**src/rtl/io_stage_if.sv**
```systemverilog
// Bundle of the ex->io->wb handshake, data SRAM response and back-pass signals.
// The master side is the surrounding pipeline; the slave side is io_stage.
interface io_stage_if;

  typedef struct packed {
    logic        valid;
    logic [31:0] program_count;
    logic [31:0] alu_result;
    logic [4:0]  destination_register;
    logic        register_write;
    logic        result_is_from_memory;
  } ex_to_io_t;

  typedef struct packed {
    logic        valid;
    logic [31:0] program_count;
    logic [31:0] result;
    logic [4:0]  destination_register;
    logic        register_write;
  } io_to_wb_t;

  typedef struct packed {
    logic [4:0]  address;
    logic [31:0] value;
    logic        pending;
  } back_pass_t;

  logic        wb_allow_in;
  logic        io_allow_in;
  ex_to_io_t   ex_to_io_bus;
  logic        data_read_valid;
  logic [31:0] data_read_data;
  io_to_wb_t   io_to_wb_bus;
  back_pass_t  io_to_id_back_pass_bus;
  logic        data_timeout;

  modport master (
    output wb_allow_in,
    output ex_to_io_bus,
    output data_read_valid,
    output data_read_data,
    input  io_allow_in,
    input  io_to_wb_bus,
    input  io_to_id_back_pass_bus,
    input  data_timeout
  );

  modport slave (
    input  wb_allow_in,
    input  ex_to_io_bus,
    input  data_read_valid,
    input  data_read_data,
    output io_allow_in,
    output io_to_wb_bus,
    output io_to_id_back_pass_bus,
    output data_timeout
  );

endinterface

```
**src/rtl/io_stage.sv**
```systemverilog
// Memory-access pipeline stage: holds one instruction, waits for the load
// response when needed, and hands the result to writeback with a back-pass.
module io_stage #(
  parameter int unsigned RESPONSE_TIMEOUT = 16
) (
  input  logic        clock,
  input  logic        reset,
  io_stage_if.slave   bus
);

  typedef enum logic [1:0] {
    EMPTY     = 2'd0,
    WAIT_DATA = 2'd1,
    READY     = 2'd2
  } state_t;

  state_t      state;

  logic [31:0] hold_pc;
  logic [31:0] hold_alu;
  logic [4:0]  hold_dest;
  logic        hold_rw;
  logic        hold_mem;
  logic [31:0] result_buf;

  logic [4:0]  wait_cnt;
  logic [4:0]  wait_cnt_inc;
  logic        timeout_flag;

  logic        io_ready_go;
  logic        allow;
  logic        capture;
  logic        wb_valid;
  logic        occupied;
  logic [31:0] result;

  // A load result is forwarded straight from the SRAM in its response cycle.
  always_comb begin
    io_ready_go = 1'b0;
    result      = hold_alu;
    case (state)
      WAIT_DATA: begin
        io_ready_go = bus.data_read_valid;
        result      = bus.data_read_data;
      end
      READY: begin
        io_ready_go = 1'b1;
        result      = hold_mem ? result_buf : hold_alu;
      end
      default: begin
        io_ready_go = 1'b0;
        result      = hold_alu;
      end
    endcase
  end

  assign occupied     = (state != EMPTY);
  assign allow        = !reset || !occupied || (io_ready_go && bus.wb_allow_in);
  assign wb_valid     = reset && occupied && io_ready_go;
  assign capture      = reset && allow && bus.ex_to_io_bus.valid;
  assign wait_cnt_inc = (wait_cnt == 5'd31) ? wait_cnt : wait_cnt + 5'd1;

  always_ff @(posedge clock) begin
    if (!reset) begin
      state        <= EMPTY;
      wait_cnt     <= '0;
      timeout_flag <= 1'b0;
    end else if (allow) begin
      if (bus.ex_to_io_bus.valid) begin
        if (bus.ex_to_io_bus.result_is_from_memory) begin
          state    <= WAIT_DATA;
          wait_cnt <= '0;
        end else begin
          state    <= READY;
        end
      end else begin
        state <= EMPTY;
      end
    end else if (state == WAIT_DATA) begin
      // Only reachable here when writeback stalls or no response has come yet.
      if (bus.data_read_valid) begin
        state <= READY;
      end else begin
        wait_cnt <= wait_cnt_inc;
        if ({27'd0, wait_cnt_inc} >= RESPONSE_TIMEOUT) begin
          timeout_flag <= 1'b1;
        end
      end
    end
  end

  // Data registers carry no reset; they are only visible while valid is high.
  always_ff @(posedge clock) begin
    if (capture) begin
      hold_pc   <= bus.ex_to_io_bus.program_count;
      hold_alu  <= bus.ex_to_io_bus.alu_result;
      hold_dest <= bus.ex_to_io_bus.destination_register;
      hold_rw   <= bus.ex_to_io_bus.register_write;
      hold_mem  <= bus.ex_to_io_bus.result_is_from_memory;
    end
    if (reset && !allow && state == WAIT_DATA && bus.data_read_valid) begin
      result_buf <= bus.data_read_data;
    end
  end

  assign bus.io_allow_in  = allow;
  assign bus.data_timeout = timeout_flag;

  always_comb begin
    bus.io_to_wb_bus       = '0;
    bus.io_to_wb_bus.valid = wb_valid;
    if (wb_valid) begin
      bus.io_to_wb_bus.program_count        = hold_pc;
      bus.io_to_wb_bus.result               = result;
      bus.io_to_wb_bus.destination_register = hold_dest;
      bus.io_to_wb_bus.register_write       = hold_rw;
    end
  end

  always_comb begin
    bus.io_to_id_back_pass_bus         = '0;
    bus.io_to_id_back_pass_bus.pending = reset && (state == WAIT_DATA) && !bus.data_read_valid;
    if (reset && occupied && hold_rw) begin
      bus.io_to_id_back_pass_bus.address = hold_dest;
    end
    if (occupied) begin
      bus.io_to_id_back_pass_bus.value = result;
    end
  end

endmodule

```
**src/flat_wrapper.sv**
```systemverilog
// flat-port wrapper written by rule: the top's interface ports become plain ports
module io_stage_flat 
#(
  parameter int unsigned RESPONSE_TIMEOUT = 16
)
  (clock, reset, bus_wb_allow_in, bus_ex_to_io_bus, bus_data_read_valid, bus_data_read_data, bus_io_allow_in, bus_io_to_wb_bus, bus_io_to_id_back_pass_bus, bus_data_timeout);
  io_stage_if bus_i ();
  input  logic clock;
  input  logic reset;
  input wire logic [$bits(bus_i.wb_allow_in)-1:0] bus_wb_allow_in;
  input wire logic [$bits(bus_i.ex_to_io_bus)-1:0] bus_ex_to_io_bus;
  input wire logic [$bits(bus_i.data_read_valid)-1:0] bus_data_read_valid;
  input wire logic [$bits(bus_i.data_read_data)-1:0] bus_data_read_data;
  output wire logic [$bits(bus_i.io_allow_in)-1:0] bus_io_allow_in;
  output wire logic [$bits(bus_i.io_to_wb_bus)-1:0] bus_io_to_wb_bus;
  output wire logic [$bits(bus_i.io_to_id_back_pass_bus)-1:0] bus_io_to_id_back_pass_bus;
  output wire logic [$bits(bus_i.data_timeout)-1:0] bus_data_timeout;
  assign bus_i.wb_allow_in = bus_wb_allow_in;
  assign bus_i.ex_to_io_bus = bus_ex_to_io_bus;
  assign bus_i.data_read_valid = bus_data_read_valid;
  assign bus_i.data_read_data = bus_data_read_data;
  assign bus_io_allow_in = bus_i.io_allow_in;
  assign bus_io_to_wb_bus = bus_i.io_to_wb_bus;
  assign bus_io_to_id_back_pass_bus = bus_i.io_to_id_back_pass_bus;
  assign bus_data_timeout = bus_i.data_timeout;
  io_stage #(.RESPONSE_TIMEOUT(RESPONSE_TIMEOUT)) u_core (.clock(clock), .reset(reset), .bus(bus_i));
endmodule
```
**config.mk**
```make
export PLATFORM = ihp-sg13g2
export DESIGN_NAME = io_stage_flat
export DESIGN_NICKNAME = d
export VERILOG_FILES = /design/src/rtl/io_stage_if.sv /design/src/rtl/io_stage.sv /design/src/flat_wrapper.sv
export SDC_FILE = /design/constraint.sdc
export NUM_CORES = 1
export LEC_CHECK = 0
export ABC_AREA = 1
export BUFFER_PORTS_ARGS = -buffer_cell sg13g2_buf_1
export CAP_MARGIN = 25
export CORE_UTILIZATION = 51
export CTS_CLUSTER_SIZE = 5
export DETAILED_ROUTE_END_ITERATION = 10
export GPL_TIMING_DRIVEN = 0
export PLACE_DENSITY = 0.86
export SLEW_MARGIN = 40
export SYNTH_ARGS = -nofsm -noshare
export SYNTH_HDL_FRONTEND = slang
export SYNTH_SLANG_ARGS = --single-unit
```
**constraint.sdc**
```tcl
create_clock -name clock -period 1.4 [get_ports clock]
set_input_delay 0.07 -clock clock [delete_from_list [all_inputs] [get_ports clock]]
set_output_delay 0.07 -clock clock [all_outputs]
set_load 0.05 [all_outputs]
```
==> metrics.yaml, run 1 <==
synth-seq-area-share: 0.538
yosys_warnings: 1
cts_sinks: 111
synth.cell_area_sq_mm: 0.0101
cts_made_buffers: 17
die_y_microns: 176
detailedPlacementHpwl_mm: 18.9
placementRows: 36
synthCells: 566
cts.path.max_buffers: 2
tool.error: "[ERROR DPL-0038] Utilization greater than 100%, impossible to legalize"
place.port_buffers: 217
yosysUniqueCellTypes: 25
main_flop_type_after_synthesis: "dfrbpq_1"
placement.cell_area_sq_mm: 0.0127
floorplan.initialDensity: 0.530
run_status: "stopped before the end"
grt_start_max_net_pins: 17
endpoint_type: "primary output"
num_io_pins: 219
dieWidth_microns: 176
cts_max_level: 4
synth-seq-cells: 111
globalplace.congestion: 0.585
globalroute.repair_timing.worst_endpoint: "bus_io_to_wb_bus[18]"
clock_tree_root_driver_cell: "buf_8"
failed_stage: "5_1_grt"
post_synth.cell_area_avg_sq_um: 17.9
-- synthesized netlist by cell type (2+ instances only) --
library cell,count,area [sq um]
nor2b_1,34,308
a221oi_1,32,464
a21oi_1,9,81.6
nor2_1,114,827
nand2_2,5,54.4
inv_2,4,29.0
inv_1,50,272
dfrbpq_1,111,5440
nor2_2,5,54.4
buf_4,14,203
o21ai_1,36,327
nand2_1,47,341
nor3_1,2,18.1
buf_1,15,109
buf_8,2,47.2
nand3_1,8,72.6
buf_2,3,27.2
mux2_1,65,1180
buf_16,4,181
-- logic make-up after synthesis --
group | after synthesis | share of synthesized area
DFF | 111 | 0.538
buffers and inverters | 92 | 0.0860
other | 1 | 0.000718
muxes | 65 | 0.117
and+or+nand+nor | 220 | 0.172
AOI/OAI and AO/OA | 77 | 0.0864
-- stage by stage --
step	worst slack (ps)	hold WS, ps	std cells	TNS [ps]	utilization
after floorplan	233	180	676	0	-
after global placement	75.6	240	893	0	0.654
after detailed placement	-468	240	927	-19990	0.667
after CTS	-100	21.6	1063	-2050	0.867
-- what timing repair did --
item	CTS
endpoints found under the hold margin	110
endpoints found under the setup margin	196
setup buffers	15
hold buffers	104
pin swaps	27
gates resized for setup	289
==> run 2, diff against run 1 <==
CORE_UTILIZATION = 40   (was 51)
CTS_CLUSTER_SIZE = not set   (was 5)
PLACE_DENSITY = not set   (was 0.86)
PLACE_DENSITY_LB_ADDON = 0.15   (was not set)
==> run 2 against run 1 <==
Against the previous run: the flow now finishes, with violations (max-fanout violations, negative setup slack); synthesized area stayed put; synthesized cell count unchanged.
==> metrics.yaml, run 2 <==
nWellTaps: 0
synthTopCellsByCount: "114 x nor2_1, 111 x dfrbpq_1, 65 x mux2_1"
max_slew_margin: 0.897
synthCells: 566  # unchanged
cts_max_level: 4  # unchanged
design.die.area_sq_mm: 0.0376
core_region_area_sq_mm: 0.0245
path_class: "reg2out"
power_frac_seq: 0.501
floorplan.initialDensity: 0.412  # -0.118
synth.cell_area_sq_mm: 0.0101  # unchanged
grt_pass1_wl_mm: 39.6
finalWirelength_mm: 28.4
globalplace.congestion: 0.570  # -2.6%
run_status: "finished, violations left"
antenna_found_initial: 0
clk_latency_ps: 300
max-vdd-ir-drop_uv: 17300
clock_tree_root_driver_cell: "buf_8"
finalWorstPathRequiredPeriod_ps: 1490
timing.clock.skew_ps: 2.29
antenna_cells: 0
timing_max_transition_violations_final: 0
timing.max_cap.violations: 0
synth.top_cells.by_area: "dfrbpq_1 54%, mux2_1 12%, nor2_1 8.2%, a221oi_1 4.6%, nand2_1 3.4%"
grt_setup_unrepaired: "yes"
layout_worst_path_cycle_share: 1.07
main_flop_type_after_synthesis: "dfrbpq_1"
timing.final.ws_setup_ps: -91.5
first_iter_violations: 358
multiInputGateArea_sq_mm: 0.00404
cts.path.max_buffers: 2  # unchanged
drt-pass1-iter-count: 5
crit_path_start_kind: "flop"
pre_cts_ws_ps: -516  # -48.0 ps
num_io_pins: 219  # unchanged
violations: "max-fanout violations, negative setup slack"
highest_fanout_seen_on_the_critical_path: 8
nNetsFinal: 1185
route.layer.metal2.wl_mm: 15.5
power.switching_fraction: 0.223
detailedPlacementHpwl_mm: 18.7  # -1.1%
clock_share_of_power: 0.249
cp_data_required_time_ps: 1330
synth_top_area_share: 0.538  # unchanged
placementRows: 41  # +14%
final_antenna_net_count: 0
die_y_microns: 194  # +10%
dieWidth_microns: 194  # +10%
transition_at_the_pin_with_the_smallest_max_transition_slack_ps: 259
clkTransAtPathRegs_ps: 30
most-common-layout-cells: "132 x buf_1, 111 x tiehi, 109 x dfrbpq_1"
number_of_filler_cells_placed_in_the_layout: 989
cellLeakagePower_nw: 642
areaGrowthSynthToFinish_pct: 74.9
holdCritPathClass: "in2reg"
post-synth-top-count-cell: "nor2_1"
fanout_violations: 1
sum_of_overflow_across_all_layers_after_global_routing: 0
finalSetupViolations: 57
drt-wirelength-per-cell_microns: 26.4
design_power_total_mw: 10.4
vias_in_the_first_global_route: 5797
pwr_density_cell_mw_per_mm2: 590
yosys_warnings: 1  # unchanged
share_comb_of_total_power: 0.251
net_switching_power_of_the_design_mw: 2.33
clock_tree_from_tritoncts: "done"
yosysUniqueCellTypes: 25  # unchanged
maxClockFrequency_mhz: 670
post_synth.cell_area_avg_sq_um: 17.9  # unchanged
synth-seq-cells: 111  # unchanged
cts_sinks: 111  # unchanged
largest_registers: "u_core.hold_alu (32), u_core.hold_pc (32), u_core.result_buf (32)"
grt_use_total: 0.0935
layout_commonest_cell: "buf_1"
vias_per_cell: 5.08
cts_made_buffers: 17  # unchanged
grt_start_max_net_pins: 17
combined_flip_flop_and_latch_cell_area_sq_mm: 0.00544
synth-seq-area-share: 0.538  # unchanged
final-hold-violation-count: 0
synth_top_cell_by_area: "dfrbpq_1"
power.internal_mw: 8.10
fraction_of_layout_instances_using_a_drive_strength_above_1: 0.267
timing.critical_path.arrival_ps: 1420
via_count: 5468
dr_wl_metal4_microns: 803
place.port_buffers: 217  # unchanged
critPathCaptureType: "output port"
wl_metal3_mm: 12.2
drt_drc_violations_left: 0
==> run 2: path summary, 6_finish.rpt <==
kind                          from                              to  slack [ps]  cells after the start
min reg2reg  u_core.result_buf[31]           u_core.result_buf[31]         290                      2
max                u_core.state[0]  bus_io_to_id_back_pass_bus[11]         -90                     10
max reg2reg        u_core.state[1]               u_core.hold_pc[8]          40                     12
min           bus_ex_to_io_bus[71]                 u_core.state[1]          60                      5
==> run 2: kinds of logic (layout without fill, tap and decap cells) <==
family / Yosys count / in the layout / share of synthesized area
other cells: 1 / 111 / 0.000718
buf+inv: 92 / 492 / 0.0860
simple gates: 220 / 220 / 0.172
flops: 111 / 111 / 0.538
compound gates: 77 / 77 / 0.0864
mux: 65 / 65 / 0.117
==> run 2: stage by stage <==
step                      utilization  instance area (sq um)  cells  hold WS, ps  TNS, ps
final                           0.720                  17700   1076         64.1    -1960
after global routing            0.720                  17700   1076         75.2    -9070
after CTS                       0.668                  16400   1063         57.7    -1740
after detailed placement        0.518                  12700    927          239   -23470
after global placement          0.508                  12500    893          243        0
after floorplan                     -                  10900    676          180        0
==> run 2: area by class of cell <==
type | count | share of cell area
timing repair buffer | 385 | 0.320
buffer | 35 | 0.0377
tie | 111 | 0.0456
clock buffer | 17 | 0.0424
inverter | 54 | 0.0176
multi-input combinational | 362 | 0.228
clock inverter | 1 | 0.000308
sequential | 111 | 0.308
==> run 2: what timing repair did <==
item	in CTS	in global routing
hold buffers	104	0
endpoints found under the setup margin	192	176
setup buffers	15	15
pin swaps	23	33
endpoints found under the hold margin	110	0
gates cloned	0	0
gates resized for setup	260	191
==> run 2: power groups by stage <==
stage	sequential, mW	combinational (mW)	clock (mW)
2_1_floorplan	5.17	1.27	0
3_3_place_gp	5.23	1.62	0
3_5_place_dp	5.24	1.67	0
4_1_cts	5.21	2.20	2.64
5_1_grt	5.26	2.77	2.74
6_report	5.22	2.61	2.59
==> run 2: critical path, stage by stage, from the launching register on <==
cell	delay, ps
dfrbpq_2	210
inv_4	30
nand2_2	50
nor2_2	80
nor2_2	110
buf_8	110
buf_16	70
a221oi_1	170
buf_2	150
nor2_2	50
buf_8	100
==> run 2: routing by layer <==
layer / global-route usage / part of all wire
Metal2: 0.229 / 0.54
Metal3: 0.151 / 0.43
Metal4: 0.000949 / 0.028
Metal5: 0 / 0
No activity file was read; power rests on OpenSTA's default activity.
